`src/rtl/led_latch_receiver.sv`:
```
// led_latch_receiver: serial receiver for the LED-driver common shift register.
// Samples SCLK/SIN/LAT through synchronizers, shifts in LATCH_SIZE-bit frames
// MSB-first and decodes each frame on LAT into grayscale or control contents.
// Optional feature macro: LATCH_RX_SOUT_EN adds the SOUT daisy-chain output.
module led_latch_receiver #(
  parameter int LATCH_SIZE = 769,
  parameter int CNT_W      = 10
) (
  input  logic                  CLK_10M,
  input  logic                  nReset,
  input  logic                  SCLK,
  input  logic                  SIN,
  input  logic                  LAT,
  output logic [LATCH_SIZE-2:0] gs_data,
  output logic [335:0]          dc_data,
  output logic [2:0]            mc_r,
  output logic [2:0]            mc_g,
  output logic [2:0]            mc_b,
  output logic [6:0]            bc_r,
  output logic [6:0]            bc_g,
  output logic [6:0]            bc_b,
  output logic [4:0]            fc,
  output logic                  gs_valid,
  output logic                  ctrl_valid,
  output logic                  frame_err,
  output logic                  ctrl_err,
  output logic [CNT_W-1:0]      bit_count
`ifdef LATCH_RX_SOUT_EN
  ,
  output logic                  SOUT
`endif
);

  localparam logic [7:0] CTRL_MAGIC = 8'h96;

  typedef enum logic [1:0] {
    ST_IDLE   = 2'd0,
    ST_SHIFT  = 2'd1,
    ST_DECODE = 2'd2
  } state_t;

  // Bit counter saturates instead of wrapping so oversize frames never alias
  // back to a legal length.
  function automatic logic [CNT_W-1:0] sat_inc(input logic [CNT_W-1:0] v);
    return (v == '1) ? v : v + 1'b1;
  endfunction

  logic [2:0]            sclk_sync_q, sclk_sync_d;
  logic [1:0]            sin_sync_q,  sin_sync_d;
  logic [2:0]            lat_sync_q,  lat_sync_d;
  logic                  sclk_rise, lat_rise, sin_bit;

  state_t                state_q, state_d;

  logic [LATCH_SIZE-1:0] shift_reg_q, shift_reg_d;
  logic [CNT_W-1:0]      bit_count_q, bit_count_d;

  logic [LATCH_SIZE-2:0] gs_data_q, gs_data_d;
  logic [335:0]          dc_data_q, dc_data_d;
  logic [2:0]            mc_r_q, mc_r_d, mc_g_q, mc_g_d, mc_b_q, mc_b_d;
  logic [6:0]            bc_r_q, bc_r_d, bc_g_q, bc_g_d, bc_b_q, bc_b_d;
  logic [4:0]            fc_q, fc_d;
  logic                  gs_valid_q, gs_valid_d;
  logic                  ctrl_valid_q, ctrl_valid_d;
  logic                  frame_err_q, frame_err_d;
  logic                  ctrl_err_q, ctrl_err_d;

  // Synchronizer shift chains: two metastability flops plus one delay flop.
  always_comb begin
    sclk_sync_d = {sclk_sync_q[1:0], SCLK};
    sin_sync_d  = {sin_sync_q[0], SIN};
    lat_sync_d  = {lat_sync_q[1:0], LAT};
  end

  // SIN is tapped at the same depth as SCLK so it reflects the value at the pad edge.
  assign sclk_rise = sclk_sync_q[1] & ~sclk_sync_q[2];
  assign lat_rise  = lat_sync_q[1]  & ~lat_sync_q[2];
  assign sin_bit   = sin_sync_q[1];

  // Synchronizer registers.
  always_ff @(posedge CLK_10M or negedge nReset) begin
    if (!nReset) begin
      sclk_sync_q <= '0;
      sin_sync_q  <= '0;
      lat_sync_q  <= '0;
    end else begin
      sclk_sync_q <= sclk_sync_d;
      sin_sync_q  <= sin_sync_d;
      lat_sync_q  <= lat_sync_d;
    end
  end

  // Frame FSM next state: LAT wins over SCLK so a coincident last bit still decodes.
  always_comb begin
    state_d = state_q;
    unique case (state_q)
      ST_IDLE: begin
        if (lat_rise)       state_d = ST_DECODE;
        else if (sclk_rise) state_d = ST_SHIFT;
      end
      ST_SHIFT: begin
        if (lat_rise)       state_d = ST_DECODE;
      end
      ST_DECODE:            state_d = ST_IDLE;
      default:              state_d = ST_IDLE;
    endcase
  end

  // FSM state register.
  always_ff @(posedge CLK_10M or negedge nReset) begin
    if (!nReset) state_q <= ST_IDLE;
    else         state_q <= state_d;
  end

  // Shift/count and decode; a shift in the LAT-detect cycle lands before DECODE reads it.
  always_comb begin
    shift_reg_d  = shift_reg_q;
    bit_count_d  = bit_count_q;
    gs_data_d    = gs_data_q;
    dc_data_d    = dc_data_q;
    mc_r_d       = mc_r_q;
    mc_g_d       = mc_g_q;
    mc_b_d       = mc_b_q;
    bc_r_d       = bc_r_q;
    bc_g_d       = bc_g_q;
    bc_b_d       = bc_b_q;
    fc_d         = fc_q;
    gs_valid_d   = 1'b0;
    ctrl_valid_d = 1'b0;
    frame_err_d  = 1'b0;
    ctrl_err_d   = 1'b0;
    if (state_q == ST_DECODE) begin
      shift_reg_d = '0;
      bit_count_d = '0;
      if (bit_count_q != CNT_W'(LATCH_SIZE)) begin
        frame_err_d = 1'b1;
      end else if (!shift_reg_q[LATCH_SIZE-1]) begin
        gs_data_d  = shift_reg_q[LATCH_SIZE-2:0];
        gs_valid_d = 1'b1;
      end else if (shift_reg_q[767:760] != CTRL_MAGIC) begin
        ctrl_err_d = 1'b1;
      end else begin
        dc_data_d    = shift_reg_q[335:0];
        mc_r_d       = shift_reg_q[338:336];
        mc_g_d       = shift_reg_q[341:339];
        mc_b_d       = shift_reg_q[344:342];
        bc_r_d       = shift_reg_q[351:345];
        bc_g_d       = shift_reg_q[358:352];
        bc_b_d       = shift_reg_q[365:359];
        fc_d         = shift_reg_q[370:366];
        ctrl_valid_d = 1'b1;
      end
    end else if (sclk_rise) begin
      shift_reg_d = {shift_reg_q[LATCH_SIZE-2:0], sin_bit};
      bit_count_d = sat_inc(bit_count_q);
    end
  end

  // Shift register and bit counter.
  always_ff @(posedge CLK_10M or negedge nReset) begin
    if (!nReset) begin
      shift_reg_q <= '0;
      bit_count_q <= '0;
    end else begin
      shift_reg_q <= shift_reg_d;
      bit_count_q <= bit_count_d;
    end
  end

  // Decoded output registers and their pulses, updated together.
  always_ff @(posedge CLK_10M or negedge nReset) begin
    if (!nReset) begin
      gs_data_q    <= '0;
      dc_data_q    <= '0;
      mc_r_q       <= '0;
      mc_g_q       <= '0;
      mc_b_q       <= '0;
      bc_r_q       <= '0;
      bc_g_q       <= '0;
      bc_b_q       <= '0;
      fc_q         <= '0;
      gs_valid_q   <= 1'b0;
      ctrl_valid_q <= 1'b0;
      frame_err_q  <= 1'b0;
      ctrl_err_q   <= 1'b0;
    end else begin
      gs_data_q    <= gs_data_d;
      dc_data_q    <= dc_data_d;
      mc_r_q       <= mc_r_d;
      mc_g_q       <= mc_g_d;
      mc_b_q       <= mc_b_d;
      bc_r_q       <= bc_r_d;
      bc_g_q       <= bc_g_d;
      bc_b_q       <= bc_b_d;
      fc_q         <= fc_d;
      gs_valid_q   <= gs_valid_d;
      ctrl_valid_q <= ctrl_valid_d;
      frame_err_q  <= frame_err_d;
      ctrl_err_q   <= ctrl_err_d;
    end
  end

  assign gs_data    = gs_data_q;
  assign dc_data    = dc_data_q;
  assign mc_r       = mc_r_q;
  assign mc_g       = mc_g_q;
  assign mc_b       = mc_b_q;
  assign bc_r       = bc_r_q;
  assign bc_g       = bc_g_q;
  assign bc_b       = bc_b_q;
  assign fc         = fc_q;
  assign gs_valid   = gs_valid_q;
  assign ctrl_valid = ctrl_valid_q;
  assign frame_err  = frame_err_q;
  assign ctrl_err   = ctrl_err_q;
  assign bit_count  = bit_count_q;

`ifdef LATCH_RX_SOUT_EN
  logic sclk_fall;
  logic sout_q, sout_d;

  assign sclk_fall = ~sclk_sync_q[1] & sclk_sync_q[2];

  // Daisy output presents the MSB on the synchronized SCLK falling edge.
  always_comb begin
    sout_d = sout_q;
    if (sclk_fall) sout_d = shift_reg_q[LATCH_SIZE-1];
  end

  // SOUT register.
  always_ff @(posedge CLK_10M or negedge nReset) begin
    if (!nReset) sout_q <= 1'b0;
    else         sout_q <= sout_d;
  end

  assign SOUT = sout_q;
`endif

endmodule
```
`config.mk`:
```
export PLATFORM = ihp-sg13g2
export DESIGN_NAME = led_latch_receiver
export DESIGN_NICKNAME = d
export VERILOG_FILES = /design/src/rtl/led_latch_receiver.sv
export SDC_FILE = /design/constraint.sdc
export NUM_CORES = 2
export LEC_CHECK = 0
export ABC_CLOCK_PERIOD_IN_PS = 2400
export BUFFER_PORTS_ARGS = -buffer_cell sg13g2_buf_2
export CAP_MARGIN = 20
export CORE_ASPECT_RATIO = 1.5
export CORE_MARGIN = 20
export CORE_UTILIZATION = 55
export CTS_CLUSTER_DIAMETER = 50
export DETAILED_ROUTE_END_ITERATION = 7
export GPL_TIMING_DRIVEN = 0
export PLACE_DENSITY = 0.89
export SETUP_SLACK_MARGIN = 0.05
export SKIP_CTS_REPAIR_TIMING = 1
export SYNTH_ARGS = -nofsm -noshare
export SYNTH_HDL_FRONTEND = slang
export SYNTH_SLANG_ARGS = --single-unit
```
`constraint.sdc`:
```
create_clock -name CLK_10M -period 2.4 [get_ports CLK_10M]
set_input_delay 0.24 -clock CLK_10M [delete_from_list [all_inputs] [get_ports CLK_10M]]
set_output_delay 0.24 -clock CLK_10M [all_outputs]
set_load 0.01 [all_outputs]
```
Word level (Yosys, flattened, before mapping). Index checks and enable logic that the tools add are counted.

Register bits: 1932. Bits of input ports: 5. Output and inout bits: 1153. Word-level logic and storage cells: 63.

Add/subtract/negate cells: 1. Eq/ne operators: 8. Muxes and demuxes: 22. Bitwise gates (word level): 7. Reductions and logical operators: 6.

Operator list (number): 769-bit two-way mux (2); 10-bit two-way mux (3); 1-bit two-way mux (13); 10-bit by 1-bit adder with 10-bit output (second input constant) (1); 10-bit == test (second input constant) (1); 10-bit != test (second input constant) (1); 8-bit != test (second input constant) (1); 2-bit two-way mux (3); 1-bit inverter (5); 2-bit != test (second input constant) (2); 2-bit one-hot mux with 2 select lines (1); 2-bit AND reduction (2); 4-bit AND reduction (1); 3-bit != test (second input constant) (1); 3-bit AND reduction (1); 1-bit bitwise AND (2); 2-bit by 1-bit == test with 1-bit output (second input constant) (1); 2-bit == test (second input constant) (1); 2-bit zero test (1); 2-bit nonzero test (1).

Longest topological paths before layout.
Depth after elaboration: 5. Depth in mapped cells: 9. Depth with buffers taken out: 4.

Worst setup path after synthesis. OpenSTA, ideal clock, no wires.

Kind: reg-to-reg. From: reg bit_count_q[1] (netlist: bit_count[1]). To: reg dc_data_q[265] (netlist: dc_data[265]). Setup time: 0.118 ns. Arrival: 1.143 ns. Required time: 2.282 ns. Slack: 1.139 ns. Stages on the path, launching flop included: 9. Buffers on the path: 4. Clock period less this slack: 1.261 ns. Cells stage by stage: dfrbpq_1 > buf_8 > nor4_2 > nor2b_2 > nand4_1 > buf_4 > buf_16 > buf_16 > mux2_1.

Cells in the longest elaborated chain, start to end: 3.

RTL lines: start, declared (RTL line 56) `logic [CNT_W-1:0] bit_count_q, bit_count_d;`; start signal, assigned (RTL line 166) `bit_count_q <= bit_count_d;`; 10-bit != test (RTL line 135) `if (bit_count_q != CNT_W'(LATCH_SIZE)) begin`; 1-bit inverter (no source line); 4-bit AND reduction (no source line); end signal, assigned (RTL line 188) `dc_data_q <= dc_data_d;`; end, declared (RTL line 59) `logic [335:0] dc_data_q, dc_data_d;`.

No other way between the ends. A chain may end at the register's enable or synchronous reset.

Worst setup path in the final report.
From: reg bit_count_q[0] (netlist: bit_count[0]). To: reg gs_data_q[751] (netlist: gs_data[751]).

Cells in the longest elaborated chain, start to end: 3.

RTL lines: 10-bit != test (RTL line 135); 1-bit inverter (no source line); 3-bit AND reduction (no source line); end signal, assigned (RTL line 187) `gs_data_q <= gs_data_d;`; end, declared (RTL line 58) `logic [LATCH_SIZE-2:0] gs_data_q, gs_data_d;`.

No other way between the ends.

==> results.txt <==
- Area contributors post-synth: sg13g2_dfrbpq_1, sg13g2_mux2_1, sg13g2_nand2_1
- Number of library cell types mapped by synthesis: 28
- Syn Area/Cell: approximately 24 um2
* Proportion of layout cells with a drive suffix above 1: 21.6%
- DP HPWL: between 200000 and 300000 um
- The floorplan has roughly 160 rows.
- The pre-antenna-repair detailed-routing pass consisted of 7 iterations.
- Area leader, netlist: sg13g2_dfrbpq_1
- Metal4 wire len: 32000 um
- Of all nets on the critical path, the largest fanout is 8.
* Max H-tree Level: 6
- The via count of the first global-routing pass is 56700.
- Once detail routing completed, the nets flagged for antenna violations numbered 0.
- In this run the power density over the cells is 440 nW/um2.
* Pins Over Slew Limit: 0
- Initial Util: 55.6%
- Adding up every negative setup slack in the final design gives 0 ps.
- Layout area overhead: 22.1%
- The analysis attributes to cell leakage a power of slightly below 7 uW.
* Routed wirelength normalized by instance count: 46.2 um
* CTS tree: built
- The total overflow left after global routing is 0.
- On the critical path, the stage with the largest delay is an instance of sg13g2_buf_1.
- The clock arrives with around 16 ps of skew.
- Largest delay share family, worst path: buffers and inverters
* Number of buffer and inverter stages on the critical path: 8
- Portion of the post-synthesis area used by sequential elements: between 60% and 70%
- Final worst path period need: 2000 ps
- The checks that failed: max-fanout violations.
- Post-synthesis mux area share: 14.5%
- For this run, design rule violations remaining after detail routing come to 0.
* Core Area: 256000 um2
* Initial DRC Count: 5051
* Worst-margin pin slew: 455 ps
- Worst min-delay path category: reg2reg
- The first global-routing pass estimated 525000 um of wire.
- The run finished, with violations left.
- In the final routing, the length of wire on Metal2 measures 189000 um.
- Worst hold path cell count: 0
- Cells fill about two thirds of the core in the end.
- Synthesis produced a netlist with a net count of 5875.
* Critical R2R Capture: gs_data[751]
- Die Ht: 663 um
- Max stage delay on crit path: 300 ps
- For the worst setup path, the data arrival time is 2320 ps.
* Post-synthesis register bit count: 1932
- Worst path most repeated cell: sg13g2_buf_16
- The die covers 301000 um2.
- Combinational family with the most area after synthesis: multiplexers
* IR Drop Worst-Case VDD: a little under 10 mV
* Number of tap cells inserted: 0
- Register-to-Register Setup Slack: roughly 400 ps
- Pin count of the biggest net entering global routing: 17
* Worst Path Required: 2720 ps
* Terminating pin of the worst hold path: lat_sync_q[1]
- Walking the worst path, the cells encountered are buf_16 -> inv_2 -> nor4_2 -> nand3_1 -> buf_4 -> buf_8 -> buf_16 -> buf_1 -> buf_16 -> buf_1 -> mux2_1.
- Final Net Count: 8067
* WS Path Type: reg2reg
- Number of max-fanout violations in the final report: 1
* Clock transition time at the flip-flop clock pins of the worst setup and hold paths: 30 ps
- Max-cap violations in this run came to 0.
- Clock sink count: between 1500 and 2000
- The clock passes through at most 4 buffers.
- Worst-case headroom to the max-slew limit: 81.9%
* Worst-skew pair later-pin latency: 450 ps
* Origin of the critical flop-to-flop path: bit_count[0]
* Cell area after synthesis: 142000 um2
- In the global route stage, overall resource usage came out at between 15 and 20%.
- Worst hold start: lat_sync_q[0]
- Fill cell count: 9430
- Final count of negative-setup-slack endpoints: 0
- For this run, the number of Yosys warnings is 1.
- Share of Yosys cell area claimed by the top area cell type: 66.6%
* Total routed wirelength: 374000 um
- Final RePlAce weighted congestion: 0.695
- CTS Root Buffer Type: sg13g2_buf_16
- Area fraction in and, or, nand and nor cells after synthesis: 8.26%
* I/O pin cnt: 1158
- The die is 455 um wide.
* Routed wl Metal3: 152000 um
- Share of the clock period used by the worst path after layout: 83.4%
- IO Port Bufs: 1157
- Summing the areas of all xor and xnor instances in the mapped netlist gives 0.0102% of the synthesized area.
- Complex-gate fraction of the synthesized area: 5.00%
* Worst Setup Start Kind: flip-flop
- Maximum clock frequency: between 400 and 500 MHz
- Gate Count Post-Synth: around 5900
- Clock buffer count from CTS: 332
- Measured in cells, the most critical reg-to-reg path has a length of 11.
- Dividing the detail-routed via count by the number of cells gives ~7.3.
- STA classifies the critical path endpoint as a flip-flop.
- Setup repair after global routing left no endpoint under its margin.
- The number of antenna violations at the first check in global routing is 3.
- The routed layout has 59100 vias.
- The final count of hold timing violations is 0.
stage by stage:
| step | total power (uW) | worst slack, ps | hold WS, ps | std cells | area (um2) |
|---|---|---|---|---|---|
| 5_1_grt | 77300 | 283 | 134 | 8090 | 173000 |
| 2_1_floorplan | 44400 | 1140 | 184 | 5870 | 142000 |
| 6_report | 76200 | 399 | 189 | 8091 | 173000 |
| 3_3_place_gp | 47900 | -21170 | 187 | 7027 | 153000 |
| 4_1_cts | 76000 | 176 | -270 | 8087 | 173000 |
| 3_5_place_dp | 45300 | 62.4 | 191 | 7725 | 158000 |
cell usage after synthesis:
| master | n |
|---|---|
| sg13g2_buf_16 | 117 |
| sg13g2_nor4_1 | 1 |
| sg13g2_buf_1 | 183 |
| sg13g2_nand3_1 | 5 |
| sg13g2_a21oi_1 | 778 |
| sg13g2_nor3_1 | 7 |
| sg13g2_nand2_1 | 1544 |
| sg13g2_inv_2 | 1 |
| sg13g2_nor2b_2 | 1 |
| sg13g2_or2_1 | 1 |
| sg13g2_mux2_1 | 1139 |
| sg13g2_nor2b_1 | 6 |
| sg13g2_nor4_2 | 3 |
| sg13g2_inv_1 | 4 |
| sg13g2_and3_1 | 2 |
| sg13g2_o21ai_1 | 4 |
| sg13g2_a221oi_1 | 1 |
| sg13g2_buf_8 | 10 |
| sg13g2_and4_1 | 2 |
| sg13g2_xor2_1 | 1 |
| sg13g2_buf_4 | 13 |
| sg13g2_buf_2 | 93 |
| sg13g2_dfrbpq_1 | 1932 |
| sg13g2_nand2b_1 | 4 |
| sg13g2_nor2_1 | 6 |
| sg13g2_or3_1 | 3 |
| sg13g2_nand4_1 | 6 |
| sg13g2_and2_1 | 3 |
layout by cell type (no fill, tap or decap), drive strengths merged:
| cell type | Yosys | routed |
|---|---|---|
| or2 | 1 | 1 |
| a21oi | 778 | 778 |
| nand4 | 6 | 6 |
| xor2 | 1 | 1 |
| and4 | 2 | 2 |
| nor2 | 6 | 6 |
| nand3 | 5 | 5 |
| nand2 | 1544 | 1544 |
| inv | 5 | 21 |
| and2 | 3 | 3 |
| nor4 | 4 | 4 |
| nor2b | 7 | 7 |
| o21ai | 4 | 4 |
| and3 | 2 | 2 |
| dlygate4sd3 | 0 | 3 |
| a221oi | 1 | 1 |
| nor3 | 7 | 7 |
| mux2 | 1139 | 1139 |
| or3 | 3 | 3 |
| buf | 416 | 2617 |
| antennanp | 0 | 1 |
| dfrbpq | 1932 | 1932 |
| nand2b | 4 | 4 |
area by class of cell:
cell class / count / area (um2) / area share (%)
sequential: 1932 / 94600 / 54.6
clock buffer: 346 / 15600 / 9.01
inverter: 5 / 29.0 / 0.0167
antenna: 1 / 5.44 / 0.00314
multi-input combinational: 3517 / 39500 / 22.8
buffer: 416 / 7900 / 4.56
clock inverter: 16 / 122 / 0.0701
timing repair buffer: 1858 / 15600 / 9.00
kinds of logic after synthesis:
logic type | Yosys count
and+or+nand+nor | 1594
muxes | 1139
DFF | 1932
xor gates and xnor gates | 1
AOI/OAI and AO/OA | 783
buffers and inverters | 421
report_power, final:
part | internal (uW) | switching, uW | total (uW)
registers | 43600 | 16.6 | 43700
clock network | 20900 | 10300 | 31300
logic | 281 | 1050 | 1330
worst max path at each step:
stage                         startpoint          endpoint  slack (ps)  cells past startpoint
after floorplan             bit_count[1]      dc_data[265]        1140                      8
after global placement            nReset  shift_reg_q[657]      -21170                      1
after detailed placement          nReset  shift_reg_q[327]          60                      8
after CTS                 sclk_sync_q[1]  shift_reg_q[577]         180                      9
after global routing      sclk_sync_q[1]  shift_reg_q[607]         280                      9
final                       bit_count[0]      gs_data[751]         400                     11
registers in the layout, indices dropped and copies added, names as in the netlist:
register	count
gs_data	768
shift_reg_q	769
mc_g	3
ctrl_valid	1
bc_b	7
gs_valid	1
mc_b	3
frame_err	1
fc	5
lat_sync_q	3
sin_sync_q	2
dc_data	336
ctrl_err	1
mc_r	3
bc_g	7
bit_count	10
bc_r	7
sclk_sync_q	3
state_q	2
layer usage:
layer   GRT usage, %  vias to the layer above  share of wire, %
Metal5        0.0992                        -              0.33
Metal4          2.06                       93               8.6
Metal3          21.7                     3505                41
Metal2          39.2                    29600                51
Metal1             -                    25900                 -
No activity file was read; power rests on OpenSTA's default activity.
